**src/rtl/hack_exec_unit.sv**
```systemverilog
// Multi-cycle fetch/execute controller for the Hack CPU: owns A, D, PC and IR,
// sequences instruction/data memory handshakes and drives an external combinational ALU.
module hack_exec_unit #(
  parameter int PC_W = 15
) (
  input  logic            clk,
  input  logic            rst_n,
  output logic            instr_req,
  output logic [PC_W-1:0] instr_addr,
  input  logic            instr_valid,
  input  logic [15:0]     instr,
  output logic            mem_rd,
  output logic            mem_wr,
  output logic [PC_W-1:0] addressM,
  output logic [15:0]     outM,
  input  logic [15:0]     inM,
  input  logic            mem_ready,
  output logic [15:0]     alu_x,
  output logic [15:0]     alu_y,
  output logic            zx,
  output logic            nx,
  output logic            zy,
  output logic            ny,
  output logic            f,
  output logic            no,
  input  logic [15:0]     alu_out,
  input  logic            zr,
  input  logic            ng,
  output logic [PC_W-1:0] pc
);

  typedef enum logic [2:0] {
    S_FETCH,
    S_DECODE,
    S_MEMRD,
    S_EXEC,
    S_MEMWR
  } state_t;

  localparam logic [PC_W-1:0] PC_ONE = 1;

  state_t          state, state_nxt;
  logic            run;
  logic [15:0]     a_reg, d_reg, ir, mbr, wr_data;
  logic [PC_W-1:0] pc_reg, wr_addr, pc_inc;
  logic            jmp;

  assign pc_inc     = pc_reg + PC_ONE;
  assign jmp        = (ir[2] & ng) | (ir[1] & zr) | (ir[0] & ~ng & ~zr);
  assign pc         = pc_reg;
  assign instr_addr = pc_reg;
  assign outM       = wr_data;

  // NOTE: state and datapath registers use non-blocking assignments so every
  // flop samples the pre-edge values of its neighbours.
  always_ff @(posedge clk or negedge rst_n) begin
    if (!rst_n) state <= S_FETCH;
    else        state <= state_nxt;
  end

  // NOTE: every output of this block gets a default first, so no path leaves a
  // signal unassigned and no latch is inferred.
  always_comb begin
    state_nxt = state;
    instr_req = 1'b0;
    mem_rd    = 1'b0;
    mem_wr    = 1'b0;
    addressM  = '0;
    alu_x     = '0;
    alu_y     = '0;
    {zx, nx, zy, ny, f, no} = 6'b0;
    case (state)
      S_FETCH: begin
        // run holds off the first request until one clock after reset release
        instr_req = run;
        if (run && instr_valid) state_nxt = S_DECODE;
      end
      S_DECODE: begin
        if (!ir[15])    state_nxt = S_FETCH;
        else if (ir[12]) state_nxt = S_MEMRD;
        else            state_nxt = S_EXEC;
      end
      S_MEMRD: begin
        mem_rd   = 1'b1;
        addressM = a_reg[PC_W-1:0];
        if (mem_ready) state_nxt = S_EXEC;
      end
      S_EXEC: begin
        alu_x = d_reg;
        alu_y = ir[12] ? mbr : a_reg;
        {zx, nx, zy, ny, f, no} = ir[11:6];
        state_nxt = ir[3] ? S_MEMWR : S_FETCH;
      end
      S_MEMWR: begin
        mem_wr   = 1'b1;
        addressM = wr_addr;
        if (mem_ready) state_nxt = S_FETCH;
      end
      default: state_nxt = S_FETCH;
    endcase
  end

  always_ff @(posedge clk or negedge rst_n) begin
    if (!rst_n) begin
      run     <= 1'b0;
      a_reg   <= '0;
      d_reg   <= '0;
      pc_reg  <= '0;
      ir      <= '0;
      mbr     <= '0;
      wr_data <= '0;
      wr_addr <= '0;
    end else begin
      run <= 1'b1;
      case (state)
        S_FETCH: if (run && instr_valid) ir <= instr;
        S_DECODE: begin
          if (!ir[15]) begin
            a_reg  <= {1'b0, ir[14:0]};
            pc_reg <= pc_inc;
          end
        end
        S_MEMRD: if (mem_ready) mbr <= inM;
        S_EXEC: begin
          // jump target and write address use A as it was before this writeback
          if (ir[5]) a_reg <= alu_out;
          if (ir[4]) d_reg <= alu_out;
          if (ir[3]) begin
            wr_data <= alu_out;
            wr_addr <= a_reg[PC_W-1:0];
          end
          pc_reg <= jmp ? a_reg[PC_W-1:0] : pc_inc;
        end
        default: ;
      endcase
    end
  end

endmodule
```
**config.mk**
```make
export PLATFORM = asap7
export DESIGN_NAME = hack_exec_unit
export DESIGN_NICKNAME = d
export VERILOG_FILES = /design/src/rtl/hack_exec_unit.sv
export SDC_FILE = /design/constraint.sdc
export NUM_CORES = 1
export LEC_CHECK = 0
export BUFFER_PORTS_ARGS = -buffer_cell BUFx2_ASAP7_75t_R
export CAP_MARGIN = 10
export CORE_MARGIN = 2
export CORE_UTILIZATION = 60
export CORNER = WC
export CTS_CLUSTER_DIAMETER = 50
export DETAILED_ROUTE_END_ITERATION = 12
export PLACE_DENSITY = 0.86
export SETUP_SLACK_MARGIN = 30.0
export SLEW_MARGIN = 20
export SYNTH_ARGS = -nofsm -noshare
export SYNTH_HDL_FRONTEND = slang
export SYNTH_SLANG_ARGS = --single-unit
```
**constraint.sdc**
```tcl
# times in ps, capacitances in fF
create_clock -name clk -period 900 [get_ports clk]
set_input_delay 45 -clock clk [delete_from_list [all_inputs] [get_ports clk]]
set_output_delay 45 -clock clk [all_outputs]
set_load 0.5 [all_outputs]
```
==> results.yml, run 1 <==
layout:
  drive_gt1_frac: 0.441
  seqCellArea_um2: 43.2
  fin_nets: 1012
  nFillCells: 639
  multi_input_area_um2: 38.3
  diodes: 0
  syn2layout_area_growth_pct: 30.5
placement:
  port_buffers: 155
  gp_congestion: 0.577
  dp_hpwl_mm: 1.68
grt:
  overflow: 0
  grt_pass1_vias: 6855
  grt_pass1_wl_mm: 3.72
  global_route.usage.total: 0.111
  grt_max_degree: 74
worst_setup_path:
  path_cells: "INVx3 -> AND3x1 -> BUFx3 -> OA211x2 -> BUFx2"
  path_buf_inv: 3
  r2r_cells: 8
  critical_path_arrival_ps: 654
  start_kind: "flop"
  critPathTopFamily: "buffers and inverters"
  cp_data_required_time_ps: 855
  crit_type: "reg -> out"
  max_stage_delay_ps: 136
  crit_slowest_cell: "DFFASRHQNx1"
  crit_cells: 5
  path_max_fanout: 41
  end_kind: "output port"
power_and_ir_drop:
  ir_drop_mv: 2.06
  power.total_uw: 677
  p_leak_uw: 1.26
  power_frac_comb: 0.400
  clockPowerShare: 0.215
  p_sw_frac: 0.354
  pwr-share-seq: 0.385
  internal_power_uw: 436
  power.net_switching_uw: 240
  p_per_area_mw_per_mm2: 5750
floorplanning:
  core_region_area_um2: 145
  rows: 44
  io_pins: 156
  fp.dieArea_um2: 264
  start_util: 0.622
  die_w_um: 16.3
  die-height_um: 16.3
route:
  drtPass1Iterations: 4
  remaining_drc_errors: 0
  drt_iter0_markers: 264
  wirelength_mm: 2.43
  wl_per_cell_um: 2.29
  num_vias: 7503
  ant_nets: 0
  via_per_inst: 7.08
cts:
  cts-root-buf: "BUFx4"
  tritoncts: "done"
  cts.clk_slew.worst_paths_ps: 21
  hold_buffers: 104
  cts.sinks: 114
  cts_max_level: 4
  cts_buffer_depth: 2
  cts_setup_buffers: 0
  clkLatencyLatePin_ps: 123
  cts_buffers: 17
sta:
  drv_slew: 0
  max_slew_margin: 0.303
  setup_viol: 0
  finalCritPeriodShare: 0.777
  max_freq_mhz: 1430
  hold_violations: 0
  finalSetupTns_ps: 0
  min_period_ps: 699
  fin_skew_ps: 7.41
  rsz0062_at_grt: "no"
  worst_pin_slew_ps: 223
logic_synthesis:
  async_flop_share: 1.00
  ys_seq_area_frac: 0.479
  synth_cell_types: 36
  avgSynthCellArea_um2: 0.143
  synth_ff_type: "DFFASRHQNx1"
  yosys.area.top_type_share: 0.479
  yosysTopAreaCell: "DFFASRHQNx1"
  synth-seq-cells: 114
  synth_area_leaders: "DFFASRHQNx1, NAND2x1, OA21x2"
  ys.warnings.count: 1
  synth_area_um2: 90.2
  synthCells: 630
status:
  outcome: "finished, final reports clean"
run:
  cap_viol_max_count: 0
worst_hold_path:
  hp-class: "in -> async"
layer usage:
metal	routed length [µm]	track usage	part of all wire
M2	715	0.217	0.29
M3	1280	0.240	0.53
M4	312	0.0444	0.13
M5	121	0.0357	0.050
M6	0	0	0
M7	0	0	0
worst paths after layout:
path                       slack [ps]                   start                        end
max                               201    state[1]$_DFFE_PN0P_                  alu_y[10]
min                                 1                   rst_n  instr_addr[7]$_DFFE_PN0P_
max reg2reg                       296    state[2]$_DFFE_PN0P_       outM[12]$_DFFE_PN0P_
min reg2reg                        90  wr_addr[6]$_DFFE_PN0P_     wr_addr[6]$_DFFE_PN0P_
max in group asynchronous         834                   rst_n        outM[4]$_DFFE_PN0P_
min in group clk                    5                  inM[7]         mbr[7]$_DFFE_PN0P_
through the flow:
stage	utilization	hold WS [ps]	cells	setup WS, ps	instance area (µm²)
5_1_grt	0.812	0.237	1059	186	118
2_1_floorplan	-	16.8	744	468	95.1
3_3_place_gp	0.714	81.4	916	318	103
6_report	0.812	1.45	1059	201	118
3_5_place_dp	0.716	82.1	918	300	104
4_1_cts	0.808	1.40	1054	207	117
area by class of cell:
cell class | instances | share of cell area
tap | 88 | 0.0218
inverter | 59 | 0.0229
multi-input combinational | 380 | 0.325
tie | 115 | 0.0427
timing repair buffer | 271 | 0.172
clock inverter | 4 | 0.00285
clock buffer | 28 | 0.0456
sequential | 114 | 0.367
synth_stat cells, types with 5 or more instances:
cell type and n:
AND2x2 28, BUFx2 61, NAND2x1 71, OR3x1 9, AND4x1 8, OA211x2 33, OAI22x1 17, AO21x1 52
OR4x1 6, OA21x2 48, OR2x2 6, DFFASRHQNx1 114, AO221x1 6, NOR2x1 43, INVx1 55, OAI21x1 5
BUFx3 10, AND3x1 10, AOI21x1 24
cells by family (layout without fill, tap and decap cells):
family                 after synthesis  after routing  share of synthesized area
buffers and inverters              135            362                     0.0959
AND/OR/NAND/NOR                    186            186                      0.185
AO/OA/AOI/OAI                      194            194                      0.239
flip-flops                         114            114                      0.479
other                                1            115                   0.000485
worst reg2reg max path, stage delays in order, from the launching register on:
cell and delay, ps:
DFFASRHQNx1 135, INVx2 42, OR3x1 40, BUFx2 109, NOR2x1 96, BUFx3 59
BUFx4f 41, AND2x2 38, AO21x1 33
layout by cell type (no fill, tap or decap), types with 2 or more instances in the layout:
cell type / Yosys / final
NOR2x1: 43 / 43
DFFASRHQNx1: 114 / 114
OR4x1: 6 / 6
AOI21x1: 24 / 24
AO21x1: 52 / 51
OR5x1: 2 / 2
OR2x2: 6 / 6
NAND2x1: 71 / 71
AOI22x1: 3 / 3
INVx4: 1 / 2
OR3x1: 9 / 9
BUFx4f: 3 / 4
AND2x2: 28 / 28
AO221x1: 6 / 6
OAI22x1: 17 / 17
BUFx3: 10 / 3
AND3x1: 10 / 10
OAI21x1: 5 / 5
INVx1: 55 / 54
TIEHIx1: 1 / 115
BUFx8: 0 / 5
BUFx2: 61 / 262
BUFx10: 0 / 22
INVx2: 2 / 3
OA211x2: 33 / 33
AND4x1: 8 / 8
OA21x2: 48 / 48
INVx3: 1 / 3
power groups by stage:
stage	Clock [µW]	Combinational [µW]	Sequential, µW
floorplan	0	211	246
global placement	0	251	259
detailed placement	0	256	261
CTS	146	267	259
global route	150	283	264
finish	146	271	261
(Power assumes the default switching activity.)
==> inputs of run 2 (changes only) <==
--- a/config.mk
+++ b/config.mk
@@ -8,11 +8,11 @@
 export BUFFER_PORTS_ARGS = -buffer_cell BUFx2_ASAP7_75t_R
 export CAP_MARGIN = 10
 export CORE_MARGIN = 2
-export CORE_UTILIZATION = 60
+export CORE_UTILIZATION = 50
 export CORNER = WC
 export CTS_CLUSTER_DIAMETER = 50
 export DETAILED_ROUTE_END_ITERATION = 12
-export PLACE_DENSITY = 0.86
+export PLACE_DENSITY = 0.76
 export SETUP_SLACK_MARGIN = 30.0
 export SLEW_MARGIN = 20
 export SYNTH_ARGS = -nofsm -noshare
==> constraint.sdc (replaced) <==
# times in ps, capacitances in fF
create_clock -name clk -period 580 [get_ports clk]
set_input_delay 29 -clock clk [delete_from_list [all_inputs] [get_ports clk]]
set_output_delay 29 -clock clk [all_outputs]
set_load 0.5 [all_outputs]
==> results.yml, run 2 (synthesis gave the netlist of run 1 again) <==
worst_hold_path:
  whs_endpoint: "d_reg[12]$_DFFE_PN0P_"
  hold_depth: 4
  hp-class: "in -> reg"
  min_from: "alu_out[12]"
floorplanning:
  die_w_um: 17.4
  fp.dieArea_um2: 304
  die-height_um: 17.4
  core_region_area_um2: 176
  start_util: 0.511
  rows: 49
  io_pins: 156
power_and_ir_drop:
  power.net_switching_uw: 385
  p_per_area_mw_per_mm2: 8680
  power.total_uw: 1060
  pwr-share-seq: 0.375
  power_frac_comb: 0.438
  ir_drop_mv: 2.46
  internal_power_uw: 670
  p_leak_uw: 1.30
  clockPowerShare: 0.187
  p_sw_frac: 0.365
layout:
  layout_common_cells: "BUFx2, TIEHIx1, DFFASRHQNx1"
  drive_gt1_frac: 0.472
  seqCellArea_um2: 43.2
  syn2layout_area_growth_pct: 34.9
  fin_nets: 1071
  diodes: 0
  final_common_cell: "BUFx2"
  nFillCells: 863
  multi_input_area_um2: 38.3
worst_setup_path:
  end_kind: "output port"
  start_kind: "flop"
  r2r_end: "d_reg[9]$_DFFE_PN0P_"
  r2r_cells: 6
  r2r_setup_slack_ps: 69
  cp_data_required_time_ps: 551
  path_max_fanout: 21
  critical_path_arrival_ps: 495
  reg2reg_from: "state[1]$_DFFE_PN0P_"
  crit_type: "reg -> out"
sta:
  worst_pin_slew_ps: 234
  max_slew_margin: 0.269
  finalSetupTns_ps: 0
  setup_viol: 0
  max_freq_mhz: 1910
  fin_skew_ps: 7.82
  drv_slew: 0
  rsz0062_at_grt: "no"
  min_period_ps: 524
  hold_violations: 0
  finalCritPeriodShare: 0.903
grt:
  grt_max_degree: 88
  grt_pass1_wl_mm: 3.67
  busiest_layer: "M3"
  grt_use_m4: 0.0343
  m3_usage: 0.198
  global_route.usage.total: 0.0948
  grt_pass1_vias: 7004
  overflow: 0
  m2_usage: 0.195
cts:
  cts.sinks: 114
  cts_buffer_depth: 2
  cts_buffers: 17
  cts.clk_slew.worst_paths_ps: 23
  cts-root-buf: "BUFx4"
  cts_max_level: 4
  clkLatencyLatePin_ps: 124
  tritoncts: "done"
run:
  cap_viol_max_count: 0
route:
  num_vias: 7495
  remaining_drc_errors: 0
  wl_per_cell_um: 2.11
  wirelength_mm: 2.38
  drt_iter0_markers: 185
  via_per_inst: 6.64
  drtPass1Iterations: 4
  ant_nets: 0
placement:
  gp_congestion: 0.577
  port_buffers: 155
  dp_hpwl_mm: 1.72
status:
  outcome: "finished, final reports clean"
[run 2: changes by cell type in the layout (fill, tap and decap cells not counted), moves of 2 or more]
cell | before | now
BUFx10 | 22 | 17
INVx4 | 2 | 5
INVx6 | 0 | 2
BUFx3 | 3 | 5
BUFx2 | 262 | 320
BUFx8 | 5 | 1
INVx5 | 1 | 4
[run 2: worst max path at each step]
stage	start	endpoint	slack [ps]	cells after the start
2_1_floorplan	state[2]$_DFFE_PN0P_	d_reg[10]$_DFFE_PN0P_	148	8
3_3_place_gp	state[1]$_DFFE_PN0P_	a_reg[11]$_DFFE_PN0P_	86	6
3_5_place_dp	state[1]$_DFFE_PN0P_	a_reg[4]$_DFFE_PN0P_	72	6
4_1_cts	state[0]$_DFFE_PN0P_	alu_y[4]	15	5
5_1_grt	state[1]$_DFFE_PN0P_	alu_x[12]	34	5
6_report	state[1]$_DFFE_PN0P_	alu_x[12]	56	5
[run 2: repair_timing]
item                                    4_1_cts  5_1_grt
endpoints found under the setup margin       52       52
hold buffers                                151        4
setup buffers                                 2        3
cloned                                        0        0
hold endpoints to repair                    168        8
[run 2: power groups by stage]
stage | sequential (µW) | combinational [µW] | clock (µW)
after global placement | 399 | 395 | 0
after detailed placement | 401 | 404 | 0
after global routing | 402 | 488 | 206
after CTS | 396 | 457 | 198
final | 396 | 462 | 198
after floorplan | 382 | 327 | 0
[run 2: critical path, stage by stage, from the launching register on]
cell,delay (ps)
DFFASRHQNx1,115
BUFx2,55
OR3x1,71
BUFx4f,68
NOR2x1,24
BUFx2,31
[run 2: metal layers]
metal  vias to the layer above  wire length (µm)
M1                        2751                 -
M2                        4039               771
M3                         580              1220
M4                         125               266
M5                           0               125
M6                           0                 0
M7                           -                 0
[run 2: through the flow]
step,cell area (µm²),setup slack (ps),std cells,utilization,hold WS [ps]
after floorplan,95.1,148,744,-,0.752
after global placement,104,85.9,932,0.591,65.4
after detailed placement,104,71.8,934,0.592,65.9
after CTS,121,14.5,1119,0.685,0.0508
after global routing,122,33.9,1128,0.689,0.236
final,122,56.3,1128,0.689,4.19
[run 2: area by class of cell]
| type | instances | area share |
|---|---|---|
| inverters | 59 | 0.0221 |
| well taps | 98 | 0.0235 |
| multi-input cells | 380 | 0.315 |
| clock buffers | 19 | 0.0300 |
| tie cells | 115 | 0.0414 |
| flip-flops and latches | 114 | 0.355 |
| repair buffers | 330 | 0.201 |
| clock inverters | 13 | 0.0120 |
==> inputs of run 3 (changes only) <==
--- a/config.mk
+++ b/config.mk
@@ -11,7 +11,9 @@
 export CORE_UTILIZATION = 50
 export CORNER = WC
 export CTS_CLUSTER_DIAMETER = 50
+export CTS_CLUSTER_SIZE = 25
 export DETAILED_ROUTE_END_ITERATION = 12
+export GPL_TIMING_DRIVEN = 0
 export PLACE_DENSITY = 0.76
 export SETUP_SLACK_MARGIN = 30.0
 export SLEW_MARGIN = 20
==> results.yml, run 3 (synthesis gave the netlist of run 1 again) <==
power_and_ir_drop:
  power_frac_comb: 0.459
  p_per_area_mw_per_mm2: 8620
  internal_power_uw: 694
  power.net_switching_uw: 397
  ir_drop_mv: 2.78
  p_leak_uw: 1.42
  clockPowerShare: 0.181
  p_sw_frac: 0.364
  pwr-share-seq: 0.360
route:
  via_per_inst: 6.56
  wirelength_mm: 2.48
  drt_iter0_markers: 248
  num_vias: 7769
  ant_nets: 0
  remaining_drc_errors: 0
  wl_m4_um: 280
  wl_m2_um: 825
  wl_m3_mm: 1.26
  drtPass1Iterations: 4
  wl_per_cell_um: 2.09
sta:
  rsz0062_at_grt: "yes"
  worst_pin_slew_ps: 211
  drv_slew: 0
  setup_viol: 0
  min_period_ps: 539
  finalSetupTns_ps: 0
  finalCritPeriodShare: 0.929
  max_slew_margin: 0.342
  max_freq_mhz: 1860
  fin_skew_ps: 8.44
  hold_violations: 0
worst_hold_path:
  hold_depth: 5
  min_from: "alu_out[0]"
  whs_endpoint: "a_reg[0]$_DFFE_PN0P_"
  hp-class: "in -> reg"
worst_setup_path:
  cp_data_required_time_ps: 551
  start_kind: "flop"
  crit_slowest_cell: "DFFASRHQNx1"
  end_kind: "output port"
  critPathTopFamily: "buffers and inverters"
  path_buf_inv: 4
  r2r_cells: 9
  r2r_setup_slack_ps: 97
  crit_type: "reg -> out"
  critPathMostFrequentCell: "BUFx2"
  path_max_fanout: 10
  critical_path_arrival_ps: 510
  path_cells: "INVx2 -> OR3x1 -> BUFx3 -> BUFx2 -> OAI22x1 -> BUFx2"
  reg2reg_from: "state[0]$_DFFE_PN0P_"
  max_stage_delay_ps: 115
  r2r_end: "d_reg[6]$_DFFE_PN0P_"
floorplanning:
  die-height_um: 17.4
  io_pins: 156
  die_w_um: 17.4
  core_region_area_um2: 176
  start_util: 0.511
  fp.dieArea_um2: 304
  rows: 49
placement:
  gp_congestion: 0.579
  place_area_um2: 110
  port_buffers: 155
  dp.cells: 999
  dp_hpwl_mm: 1.83
grt:
  global_route.usage.total: 0.0983
  grt_max_degree: 44
  grt_pass1_wl_mm: 3.78
  grt_pass1_vias: 7008
  overflow: 0
layout:
  fin_nets: 1128
  fin_cells: 1185
  final_common_cell: "BUFx2"
  final_cell_area_um2: 127
  layout_common_cells: "BUFx2, TIEHIx1, DFFASRHQNx1"
  drive_gt1_frac: 0.500
  syn2layout_area_growth_pct: 40.5
  diodes: 0
cts:
  clkLatencyLatePin_ps: 124
  cts_buffer_depth: 2
  cts_buffers: 17
  cts.sinks: 114
  cts_max_level: 4
  tritoncts: "done"
  cts.clk_slew.worst_paths_ps: 22
  cts-root-buf: "BUFx4"
status:
  outcome: "finished, final reports clean"
run:
  cap_viol_max_count: 0
## run 3: cell types whose count changed in the layout (fill, tap and decap cells not counted), sizes merged
cell / before / now
INV: 71 / 73
BUF: 349 / 405
CKINVDC: 1 / 0
## run 3: through the flow
step / hold WS [ps] / power (µW) / util / setup slack (ps)
final: 3.77 / 1090 / 0.718 / 41.2
after global routing: 0.0793 / 1130 / 0.718 / 26.8
after CTS: 0.0293 / 1090 / 0.716 / 33.0
after detailed placement: 35.5 / 842 / 0.625 / 110
after global placement: 65.5 / 835 / 0.619 / 113
after floorplan: 0.752 / 709 / - / 148
## run 3: worst max-delay path by stage
| stage | start | end | slack, ps | cells past startpoint |
|---|---|---|---|---|
| floorplan | state[2]$_DFFE_PN0P_ | d_reg[10]$_DFFE_PN0P_ | 148 | 8 |
| global placement | state[2]$_DFFE_PN0P_ | d_reg[10]$_DFFE_PN0P_ | 113 | 8 |
| detailed placement | state[2]$_DFFE_PN0P_ | d_reg[6]$_DFFE_PN0P_ | 110 | 8 |
| CTS | state[1]$_DFFE_PN0P_ | alu_y[8] | 33 | 8 |
| global route | state[2]$_DFFE_PN0P_ | addressM[9] | 27 | 6 |
| finish | state[2]$_DFFE_PN0P_ | addressM[5] | 41 | 6 |
## run 3: area by class of cell
class / instances / area [µm²]
fillers: 917 / 49.8
flip-flops and latches: 114 / 43.2
multi-input cells: 380 / 38.4
repair buffers: 311 / 23.5
plain buffers: 76 / 6.17
tie cells: 115 / 5.03
clock buffers: 18 / 3.57
well taps: 98 / 2.86
inverters: 59 / 2.68
clock inverters: 14 / 1.30
## run 3: worst min-delay path: stages
cell and delay, ps:
BUFx2 23, BUFx2 32, NAND2x1 18, OA211x2 35, AOI21x1 11
## run 3: timing repair
item                                    4_1_cts  5_1_grt
setup buffers                                 2        0
endpoints found under the setup margin       26       16
hold buffers                                150        2
pin swaps                                     0        0
resized for setup                             4        5
cloned                                        0        0
endpoints found under the hold margin       152        3
## run 3: power groups by stage
stage	Sequential [µW]	Combinational, µW	Clock [µW]
floorplan	382	327	0
global placement	396	439	0
detailed placement	396	446	0
CTS	392	498	198
global route	398	526	205
finish	394	501	197
## run 3: routing by layer
metal / vias up / GRT usage
M1: 2865 / -
M2: 4165 / 0.211
M3: 613 / 0.206
M4: 124 / 0.0279
M5: 2 / 0.0336
M6: 0 / 0
M7: - / 0
